<file path="src/rtl/rvfi_causal_window_check.sv">
// Causality checker for one writer instruction on the RVFI retirement bus: flags later-ordered
// readers of its destination and excessive reordering. Memory causality under RISCV_FORMAL_CAUSAL_MEM_EN.
module rvfi_causal_window_check #(
    parameter int NRET        = 1,
    parameter int CHANNEL_IDX = 0,
    parameter int MAX_REORDER = 8,
    parameter int XLEN        = 32
) (
    input  logic                     clock,
    input  logic                     reset,
    input  logic                     check,
    input  logic [63:0]              tgt_order,
    input  logic [4:0]               tgt_reg,
    input  logic [NRET-1:0]          rvfi_valid,
    input  logic [64*NRET-1:0]       rvfi_order,
    input  logic [5*NRET-1:0]        rvfi_rs1_addr,
    input  logic [5*NRET-1:0]        rvfi_rs2_addr,
    input  logic [5*NRET-1:0]        rvfi_rd_addr,
`ifdef RISCV_FORMAL_CAUSAL_MEM_EN
    input  logic [XLEN*NRET-1:0]     rvfi_mem_addr,
    input  logic [XLEN/8*NRET-1:0]   rvfi_mem_rmask,
    input  logic [XLEN/8*NRET-1:0]   rvfi_mem_wmask,
    input  logic [XLEN-1:0]          tgt_mem_addr,
    output logic                     mem_fail,
`endif
    output logic                     done,
    output logic                     causal_fail,
    output logic                     reorder_fail,
    output logic [7:0]               reorder_cnt
);

    // state    | meaning
    // ST_WATCH | counting later retirements, waiting for the writer
    // ST_DONE  | writer accepted, verdicts frozen until reset
    typedef enum logic {ST_WATCH, ST_DONE} state_t;

    // One extra bit so MAX_REORDER=255 can still saturate at 256.
    localparam int CW = 9;
    localparam logic [CW-1:0] SAT = CW'(MAX_REORDER + 1);
    localparam logic [CW-1:0] LIMIT = CW'(MAX_REORDER);

    state_t          state;
    logic [CW-1:0]   cnt_q;
    logic [CW-1:0]   cnt_next;
    logic [CW:0]     cnt_sum;
    logic            pend_q;
    logic            pend_next;
    logic [NRET-1:0] later;
    logic            any_reader;
    logic            qualified;
    logic            unused_rd;

    always_comb begin
        later      = '0;
        any_reader = 1'b0;
        for (int c = 0; c < NRET; c++) begin
            later[c] = rvfi_valid[c] && (rvfi_order[64*c +: 64] > tgt_order);
            if (later[c] && tgt_reg != 5'd0 &&
                (rvfi_rs1_addr[5*c +: 5] == tgt_reg || rvfi_rs2_addr[5*c +: 5] == tgt_reg))
                any_reader = 1'b1;
        end
    end

    always_comb begin
        cnt_sum = {1'b0, cnt_q};
        for (int c = 0; c < NRET; c++)
            if (later[c])
                cnt_sum = cnt_sum + (CW+1)'(1);
        cnt_next = (cnt_sum >= {1'b0, SAT}) ? SAT : cnt_sum[CW-1:0];
    end

    assign pend_next = pend_q | any_reader;

    assign qualified = check && rvfi_valid[CHANNEL_IDX]
                    && rvfi_rd_addr[5*CHANNEL_IDX +: 5] == tgt_reg
                    && rvfi_order[64*CHANNEL_IDX +: 64] == tgt_order
                    && tgt_reg != 5'd0;

    assign unused_rd = ^rvfi_rd_addr;

    assign reorder_cnt = cnt_q[CW-1] ? 8'hFF : cnt_q[7:0];

`ifdef RISCV_FORMAL_CAUSAL_MEM_EN
    // Loads compare at word granularity: byte-offset bits are ignored.
    localparam int LSB = $clog2(XLEN/8);
    localparam logic [XLEN-1:0] ADDR_MASK = {XLEN{1'b1}} << LSB;

    logic pend_mem_q;
    logic pend_mem_next;
    logic mem_hit;
    logic writer_store;
    logic unused_wmask;

    always_comb begin
        mem_hit = 1'b0;
        for (int c = 0; c < NRET; c++)
            if (later[c] && rvfi_mem_rmask[c*(XLEN/8) +: XLEN/8] != '0 &&
                (rvfi_mem_addr[c*XLEN +: XLEN] & ADDR_MASK) == (tgt_mem_addr & ADDR_MASK))
                mem_hit = 1'b1;
    end

    assign pend_mem_next = pend_mem_q | mem_hit;
    assign writer_store  = rvfi_mem_wmask[CHANNEL_IDX*(XLEN/8) +: XLEN/8] != '0;
    assign unused_wmask  = ^rvfi_mem_wmask;
`else
    localparam int unused_xlen = XLEN;
`endif

    always_ff @(posedge clock) begin
        if (reset) begin
            state        <= ST_WATCH;
            done         <= 1'b0;
            causal_fail  <= 1'b0;
            reorder_fail <= 1'b0;
            cnt_q        <= '0;
            pend_q       <= 1'b0;
`ifdef RISCV_FORMAL_CAUSAL_MEM_EN
            pend_mem_q   <= 1'b0;
            mem_fail     <= 1'b0;
`endif
        end else if (state == ST_WATCH) begin
            cnt_q  <= cnt_next;
            pend_q <= pend_next;
`ifdef RISCV_FORMAL_CAUSAL_MEM_EN
            pend_mem_q <= pend_mem_next;
`endif
            if (qualified) begin
                state        <= ST_DONE;
                done         <= 1'b1;
                causal_fail  <= pend_next;
                reorder_fail <= cnt_next > LIMIT;
`ifdef RISCV_FORMAL_CAUSAL_MEM_EN
                mem_fail     <= pend_mem_next && writer_store;
`endif
            end
        end
    end

`ifdef FORMAL
    logic past_qual;

    always_ff @(posedge clock) begin
        if (reset)
            past_qual <= 1'b0;
        else
            past_qual <= (state == ST_WATCH) && qualified;
    end

    always_comb begin
        assume (tgt_reg != 5'd0);
        if (check)
            assume (qualified);
        if (past_qual) begin
            assert (!causal_fail);
            assert (!reorder_fail);
`ifdef RISCV_FORMAL_CAUSAL_MEM_EN
            assert (!mem_fail);
`endif
        end
    end
`endif

endmodule

</file>
<file path="config.mk">
export PLATFORM = ihp-sg13g2
export DESIGN_NAME = rvfi_causal_window_check
export DESIGN_NICKNAME = d
export VERILOG_FILES = /design/src/rtl/rvfi_causal_window_check.sv
export SDC_FILE = /design/constraint.sdc
export NUM_CORES = 1
export LEC_CHECK = 0
export BUFFER_PORTS_ARGS = -buffer_cell sg13g2_buf_2
export CAP_MARGIN = 20
export CORE_UTILIZATION = 45
export DETAILED_ROUTE_END_ITERATION = 8
export PLACE_DENSITY = 0.86
export SKIP_CTS_REPAIR_TIMING = 1
export SLEW_MARGIN = 40
export SYNTH_ARGS = -nofsm -noshare
export SYNTH_HDL_FRONTEND = slang
export SYNTH_SLANG_ARGS = --single-unit
</file>
<file path="constraint.sdc">
create_clock -name clock -period 1.6 [get_ports clock]
set_input_delay 0.08 -clock clock [delete_from_list [all_inputs] [get_ports clock]]
set_output_delay 0.08 -clock clock [all_outputs]
set_load 0.01 [all_outputs]
</file>
# --- Yosys cells after proc, flatten, opt, wreduce, memory -nomap -nowiden ---
# Index checks and enable logic that the tools add are counted.
classes:
  addsub: 1
  reduce_logical: 10
  muxes: 6
  eq_ne: 4
  order_cmp: 3
  bitwise: 2
op_table:
  columns: ["operator", "count"]
  rows:
  - ["$eq A64 B64 Y1", 1]
  - ["$gt A64 B64 Y1", 1]
  - ["$eq A5 B5 Y1", 3]
  - ["$add A9 B1 Y10 const B", 1]
  - ["$ge A10 B4 Y1 const B", 1]
  - ["$mux W10", 1]
  - ["$gt A9 B4 Y1 const B", 1]
  - ["$mux W9", 1]
  - ["$mux W8", 1]
  - ["$logic_and A1 B1 Y1", 7]
  - ["$reduce_bool A5 Y1", 1]
  - ["$mux W1", 3]
  - ["$reduce_and A2 Y1", 1]
  - ["$logic_or A1 B1 Y1", 1]
  - ["$not A1 Y1", 1]
  - ["$or A1 B1 Y1", 1]
word_totals:
  register_bits: 14
  input_bits: 152
  elab_cells: 32

# --- Longest topological paths before layout ---
# Gate-level depths: netlist of run 1.
depth:
  word_depth: 6
  ltp_mapped: 9

# --- Worst setup path after synthesis of run 1 ---
# No wires, ideal clock.
synth_timing:
  path_type: "input to register"
  startpoint: "in rvfi_order[20]"
  endpoint: "reg reorder_fail"
  path_stages: 9
  t_arrival_ns: 1.340
  n_path_buf: 0
  setup_slack_ns: 0.133
  cell_sequence: "nor2b_2 > or3_1 > or4_2 > nor4_2 > nand3_1 > nand3b_1 > nor2_2 > mux2_2 > o21ai_1"
synth_between:
  elab_chain_cells: 6
synth_rtl:
  columns: ["item", "line_no", "text"]
  rows:
  - ["start: declaration", "15", "input logic [64*NRET-1:0] rvfi_order,"]
  - ["$gt A64 B64 Y1", "57", "later[c] = rvfi_valid[c] && (rvfi_order[64*c +: 64] > tgt_order);"]
  - ["$logic_and A1 B1 Y1", "57", null]
  - ["$mux W10", "67", "if (later[c])"]
  - ["$ge A10 B4 Y1", "69", "cnt_next = (cnt_sum >= {1'b0, SAT}) ? SAT : cnt_sum[CW-1:0];"]
  - ["$mux W9", "69", null]
  - ["$gt A9 B4 Y1", "131", "reorder_fail <= cnt_next > LIMIT;"]
  - ["end signal: assignment", "131", null]
  - ["end: declaration", "28", "output logic reorder_fail,"]
# Parallel ways exist; a longest one is shown, timed or not.
# A chain may end at the register's enable or synchronous reset.

# --- Final worst setup path of run 1 ---
layout_timing:
  startpoint: "in rvfi_order[29]"
  endpoint: "reg causal_fail"
layout_between:
  elab_chain_cells: 6
layout_rtl:
  columns: ["item", "line_no", "text"]
  rows:
  - ["$gt A64 B64 Y1", "57", null]
  - ["$logic_and A1 B1 Y1", "57", null]
  - ["$logic_and A1 B1 Y1 (2 in a row)", "58", "if (later[c] && tgt_reg != 5'd0 &&"]
  - ["$mux W1", "58", null]
  - ["$or A1 B1 Y1", "72", "assign pend_next = pend_q | any_reader;"]
  - ["end signal: assignment", "130", "causal_fail <= pend_next;"]
  - ["end: declaration", "27", "output logic causal_fail,"]
# Parallel ways exist; a longest one is shown, timed or not.

==> impl_results.md, run 1 <==
* Status: complete, no violations
* Detailed Place HPWL at 10,980 um
* Crit path time final at 1.478 ns
* Peak supply drop at 0.002352 V
* Max-fanout violation count at 0
* Crit path from: rvfi_order[29]
* Unrepaired setup endpoints after global routing: false
* Die X-Extent at 131.2 um
* Avg WL per Cell at around 22 um
* Main synth FF type: dfrbpq_1
* #FFs+latches synth at 9
* Synth Warn # at 1
* Initial Util at 46.13%
* Power Dens Cells at roughly 160 nW/um2
* Largest net degree at the start of global routing at 9
* Post-route design area at 5730 um2
* FF-to-FF Start: cnt_q[1]$_SDFFE_PP0N_
* Tap Cells at 0
* Die height at between 100 and 150 um
* Commonest non-fill, non-tap cell in the layout: buf_2
* Placed cells at 547
* # port buffers at 158
* WL Metal3 at 5238 um
* Largest buffer count on any clock path at 2
* Detailed Route Iter0 Violations at 152
* FILL cells at 501
* GRT Total Usage at 9.280%
* Final hold vios at 0
* Core Util, Final at 63.48%
* Yosys cell types at 36
* Endpoint type of the worst setup path: register
* Core outline area at 9027 um2
* Worst Path Arrival at 1.52 ns
* Final setup TNS at 0 ns
* Worst-Skew Late Latency at 0.17 ns
* CP startpoint kind: input pin
* Vias post-DR at 3,075
* Worst Tran Pin Value at 0.2638 ns
* # DRC at 0
* CTS tree: done
* Setup Crit Path Kind: in -> reg
* Synth-to-Final Area Change at 37.60%
* Max-slew violation count at 0
* Metal2 WL at approximately 6500 um
* Period Utilization, post-route at between 90% and 100%
* Clk pin slew, worst setup/hold paths at 0.04 ns
* H-tree depth at 1
* Worst min-delay path startpoint: reset
* Ant diodes at 0
* Most frequent cells in the layout: 158 x buf_2, 36 x nor2b_1, 33 x nand2b_1
* Area of the mapped netlist at 4164 um2
* Metal4 wire length at roughly 360 um
* Grt ovf at 0
* Final ANT Viol Nets at 0
* GP Congestion at between 0.5 and 0.6
* Layout Skew at ~0.003 ns
* Row count at 25
* Finished Layout Cells at 551
* Slew HR at between 80% and 90%
* Vias per cell at 5.581
* Nets at between 700 and 800
* Power, Total at roughly 0.0009 W
* Die Area at 17,210 um2
* Max-cap violations at 0
* P_leak at between 200 and 250 nW
* Achievable Freq at 676.8 MHz
* Clk root buf: buf_4
* Dpl cell area at 5670 um2
* Post-Synthesis Cells at approximately 380
* CTS Sinks at 9
* Drt total wl at 12,080 um
* First drt pass iteration count at 4
* Crit path max fanout at 3
* First-pass GRT wire length at about 19,000 um
* Initial antenna violation count at 0
* Min-delay worst type: in -> reg
* Worst EP required at around 1.6 ns
* Seq/Total Area, Yosys at 10.59%
* Top Ports at 163
* TritonCTS Buffers at 3
* Share of cells above drive strength 1 at 31.22%
* Vias in the first global route at 3,084
* Final setup violation count at 0
* Syn_area_per_cell at around 11 um2
## cells in the mapped netlist, types with 13 or more instances
cell      count  share of area [%]
a21oi_1      21                4.6
xnor2_1      29                 10
o21ai_1      27                5.9
xor2_1       31                 11
nand2b_1     33                7.2
inv_1        31                4.1
nand3_1      15                3.3
nor3_1       15                3.3
nor4_1       16                4.2
nand2_1      22                3.8
nor2b_1      36                7.8
nand4_1      13                3.4
nor2_1       26                4.5
## logic make-up after synthesis
family	share of synthesized area [%]
xor+xnor	20.92
buf+inv	5.795
compound gates	16.69
flops	10.59
mux	0.4793
other cells	0.3486
simple gates	45.19
## final timing paths
check,end,slack [ns],depth (start not counted)
worst max-delay path,causal_fail$_SDFFE_PP0P_,0.12,11
worst min-delay path,pend_q$_SDFFE_PP0N_,0.06,2
worst max register to register,cnt_q[3]$_SDFFE_PP0N_,0.77,5
worst min register to register,pend_q$_SDFFE_PP0N_,0.29,2
## metrics by stage
step	setup slack, ns	hold slack [ns]
after floorplan	0.1328	0.2350
after global placement	-0.02457	0.2258
after detailed placement	-0.08631	0.2399
after CTS	0.08589	0.06135
after global routing	0.01186	0.07042
final	0.1224	0.05968
## power breakdown
part / switching, W / internal (W)
Combinational: 0.000215 / 0.000246
Clock: 0.0000531 / 0.0000706
Sequential: 0.00000976 / 0.000318
Total: 0.000278 / 0.000635
## registers in the layout (all words and copies together) (netlist names)
signal        count
causal_fail       1
reorder_fail      1
done              1
state             1
cnt_q             4
pend_q            1
## area by class of cell
cell class / instances / area, um2 / area share, %
clock inverters: 1 / 5.443 / 0.09500
multi-input cells: 327 / 3478 / 60.70
flip-flops and latches: 9 / 440.9 / 7.695
tie cells: 13 / 94.35 / 1.647
inverters: 32 / 176.0 / 3.072
clock buffers: 3 / 43.55 / 0.7600
repair buffers: 166 / 1491 / 26.03
## layer usage
| layer | vias to the layer above | track usage [%] | part of all wire [%] |
|---|---|---|---|
| Metal1 | 1645 | - | - |
| Metal2 | 1342 | 24.38 | 54 |
| Metal3 | 88 | 13.85 | 43 |
| Metal4 | 0 | 0.3017 | 3.0 |
| Metal5 | - | 0 | 0 |
## critical path, cell delays in order
cell,delay (ns)
buf_2,0.07
xnor2_1,0.12
and3_1,0.16
nand4_1,0.18
nor4_2,0.19
nand3_1,0.15
nand3b_1,0.20
nor2_2,0.11
buf_1,0.10
nand2_1,0.06
a21oi_1,0.09
Note: power is estimated with default switching activity, not from simulation.
==> run 2, diff against run 1 <==
ABC_AREA = 1   (was default)
PLACE_DENSITY = 0.88   (was 0.86)
clock period = 1.5 ns   (was 1.6 ns; I/O delays follow)
==> impl_results.md, run 2 <==
* Hold WS at 0.06537 ns
* Area of the mapped netlist at 3812 um2
* Setup Crit Path Kind: in -> reg
* Crit. path cell count at 18
* Worst EP required at 1.54 ns
* Max reg flops at 4
* Critical Path Max Stage Delay at approximately 0.16 ns
* Metal4 wire length at 330 um
* Crit path max fanout at 3
* Core outline area at approximately 8000 um2
* CP startpoint kind: input pin
* Largest net degree at the start of global routing at 7
* Synth-to-Final Area Change at 46.69%
* Max-fanout violation count at 0
* Worst min-delay path startpoint: reset
* Initial antenna violation count at 0
* Hold path depth at 2
* CP dominant cell by count: nand2_2
* Drt total wl at approximately 12,000 um
* Nets at 745
* Placed cells at between 500 and 600
* Post-Synthesis Cells at 409
* Power, Total at 0.0009180 W
* Top Ports at about 160
* Achievable Freq at 695.9 MHz
* Worst-Skew Late Latency at 0.17 ns
* Main area contributors after synthesis: nand2_1 13%, dfrbpq_1 12%, inv_1 11%, nor2_1 8.0%, a21oi_1 6.4%
* Vias per cell at 4.980
* Critical path buffers and inverters at 2
* Main synth FF type: dfrbpq_1
* H-tree depth at 1
* Commonest non-fill, non-tap cell in the layout: buf_2
* Die height at around 130 um
* Most common cell in the netlist: inv_1
* Top-area cell type share of the netlist area at 12.95%
* Die X-Extent at 127.0 um
* FF-to-FF Start: cnt_q[0]$_SDFFE_PP0N_
* Clk root buf: buf_4
* Crit path time final at 1.437 ns
* TritonCTS Buffers at 3
* # port buffers at 158
* Grt ovf at 0
* First drt pass iteration count at 4
* Die Area at 16,140 um2
* CTS Sinks at 9
* Final hold vios at 0
* CP top delay family: simple AND/OR/NAND/NOR gates
* Synth Warn # at 1
* Ant diodes at 0
* Final setup violation count at 0
* Avg WL per Cell at a little under 20 um
* FILL cells at between 400 and 500
* # DRC at 0
* Commonest cells in the netlist: 79 x inv_1, 68 x nand2_1, 42 x nor2_1, 27 x a21oi_1, 27 x nand2b_1
* R2R depth at 7
* Endpoint type of the worst setup path: register
* #FFs+latches synth at 9
* Worst Path Arrival at 1.48 ns
* Finished Layout Cells at 592
* Vias post-DR at 2,948
* Detailed Place HPWL at 10,350 um
* Largest buffer count on any clock path at 2
* Initial Util at 47.83%
* Yosys cell types at 29
* CTS tree: done
* Most frequent cells in the layout: 154 x buf_2, 75 x inv_1, 65 x nand2_1
* Status: complete, no violations
* Worst setup margin at 0.06301 ns
* Vias in the first global route at around 3,000
* Detailed Route Iter0 Violations at 114
* Final ANT Viol Nets at 0
* Peak supply drop at 0.002115 V
* Critical Path Slowest Stage Cell: nand4_1
* Largest register by flop count: cnt_q
* Syn_area_per_cell at 9.320 um2
* Unrepaired setup endpoints after global routing: true
* Metal2 WL at approximately 6400 um
* Min-delay worst type: in -> reg
* Row count at 23
* Max-cap violations at 0
* Tap Cells at 0
* Layout Skew at 0.005620 ns
* Worst Tran Pin Value at 0.1866 ns
* GP Congestion at roughly 0.59
* FF-to-FF End: reorder_fail$_SDFFE_PP0P_
* Power Dens Cells at 164.2 nW/um2
* Hold Path End: cnt_q[1]$_SDFFE_PP0N_
* Final setup TNS at 0 ns
* Clk pin slew, worst setup/hold paths at 0.04 ns
* Slew HR at 92.56%
* GRT Total Usage at under 10%
* R2R setup slack at just under 0.6 ns
* Period Utilization, post-route at 95.80%
* Seq/Total Area, Yosys at 11.57%
* WL Metal3 at 4810 um
* Share of cells above drive strength 1 at 35.30%
* Crit-path cells: buf_2 -> nand2b_1 -> o21ai_1 -> nand2b_1 -> nor2_2 -> nand3_1 -> nor3_2 -> nand2_2 -> nand2_1 -> a21oi_2 -> nand2_2 -> nand4_1 -> buf_2 -> nand2_2 -> nand2_2 -> nand2_2 -> nand2_2 -> a21oi_2
* Pre-CTS WS at -0.08290 ns
* Max-slew violation count at 0
* P_leak at 182.6 nW
* Cell taking the most area after synthesis: nand2_1
* First-pass GRT wire length at 17,010 um
## run 2: cell count changes after synthesis, moves of 11 or more
cell      before  now
nand2_1       22   68
nor2b_1       36   19
nor4_1        16    4
xor2_1        31    7
a22oi_1        2   17
xnor2_1       29    8
inv_1         31   79
a221oi_1      12    1
nor2_1        26   42
## run 2: how the worst max path moves through the flow
stage / startpoint / to / slack (ns)
4_1_cts: rvfi_order[10] / reorder_fail$_SDFFE_PP0P_ / 0.08
3_5_place_dp: rvfi_order[10] / reorder_fail$_SDFFE_PP0P_ / -0.08
6_report: rvfi_order[29] / reorder_fail$_SDFFE_PP0P_ / 0.06
5_1_grt: tgt_order[44] / cnt_q[0]$_SDFFE_PP0N_ / -0.06
3_3_place_gp: rvfi_order[63] / reorder_fail$_SDFFE_PP0P_ / -0.007
2_1_floorplan: rvfi_order[63] / cnt_q[0]$_SDFFE_PP0N_ / 0.16
## run 2: cell type report
cell class	instances	area (um2)	share of cell area, %
multi-input cells	308	2876	51.43
repair buffers	172	1631	29.17
inverters	86	500.8	8.955
flip-flops and latches	9	440.9	7.884
tie cells	13	94.35	1.687
clock buffers	3	43.55	0.7787
clock inverters	1	5.443	0.09734
## run 2: worst register-to-register path: stages (launching register included)
cell	delay [ns]
dfrbpq_1	0.24
nand4_1	0.18
buf_2	0.14
nand2_2	0.04
nand2_2	0.05
nand2_2	0.04
nand2_2	0.06
a21oi_2	0.06
## run 2: routing by layer
layer | track usage [%] | vias up | share of wire, %
Metal1 | - | 1645 | -
Metal2 | 23.94 | 1235 | 56
Metal3 | 14.20 | 68 | 42
Metal4 | 0 | 0 | 2.8
Metal5 | 0 | - | 0
## run 2: report_power, final
part / switching [W] / internal (W)
combinational: 0.000215 / 0.000239
clock: 0.0000538 / 0.0000752
sequential: 0.00000361 / 0.000331
total: 0.000273 / 0.000645
## run 2: through the flow
stage | cell area, um2 | util (%)
global placement | 5311 | 66.63
global route | 5592 | 70.16
finish | 5592 | 70.16
floorplan | 3892 | -
detailed placement | 5311 | 66.63
CTS | 5360 | 67.24
## run 2: kinds of logic after synthesis
family / Yosys count / share of synthesized area (%)
flip-flops: 9 / 11.57
AO/OA/AOI/OAI: 75 / 19.31
AND/OR/NAND/NOR: 218 / 49.65
XOR/XNOR: 15 / 5.713
other: 2 / 0.3808
buffers and inverters: 90 / 13.38
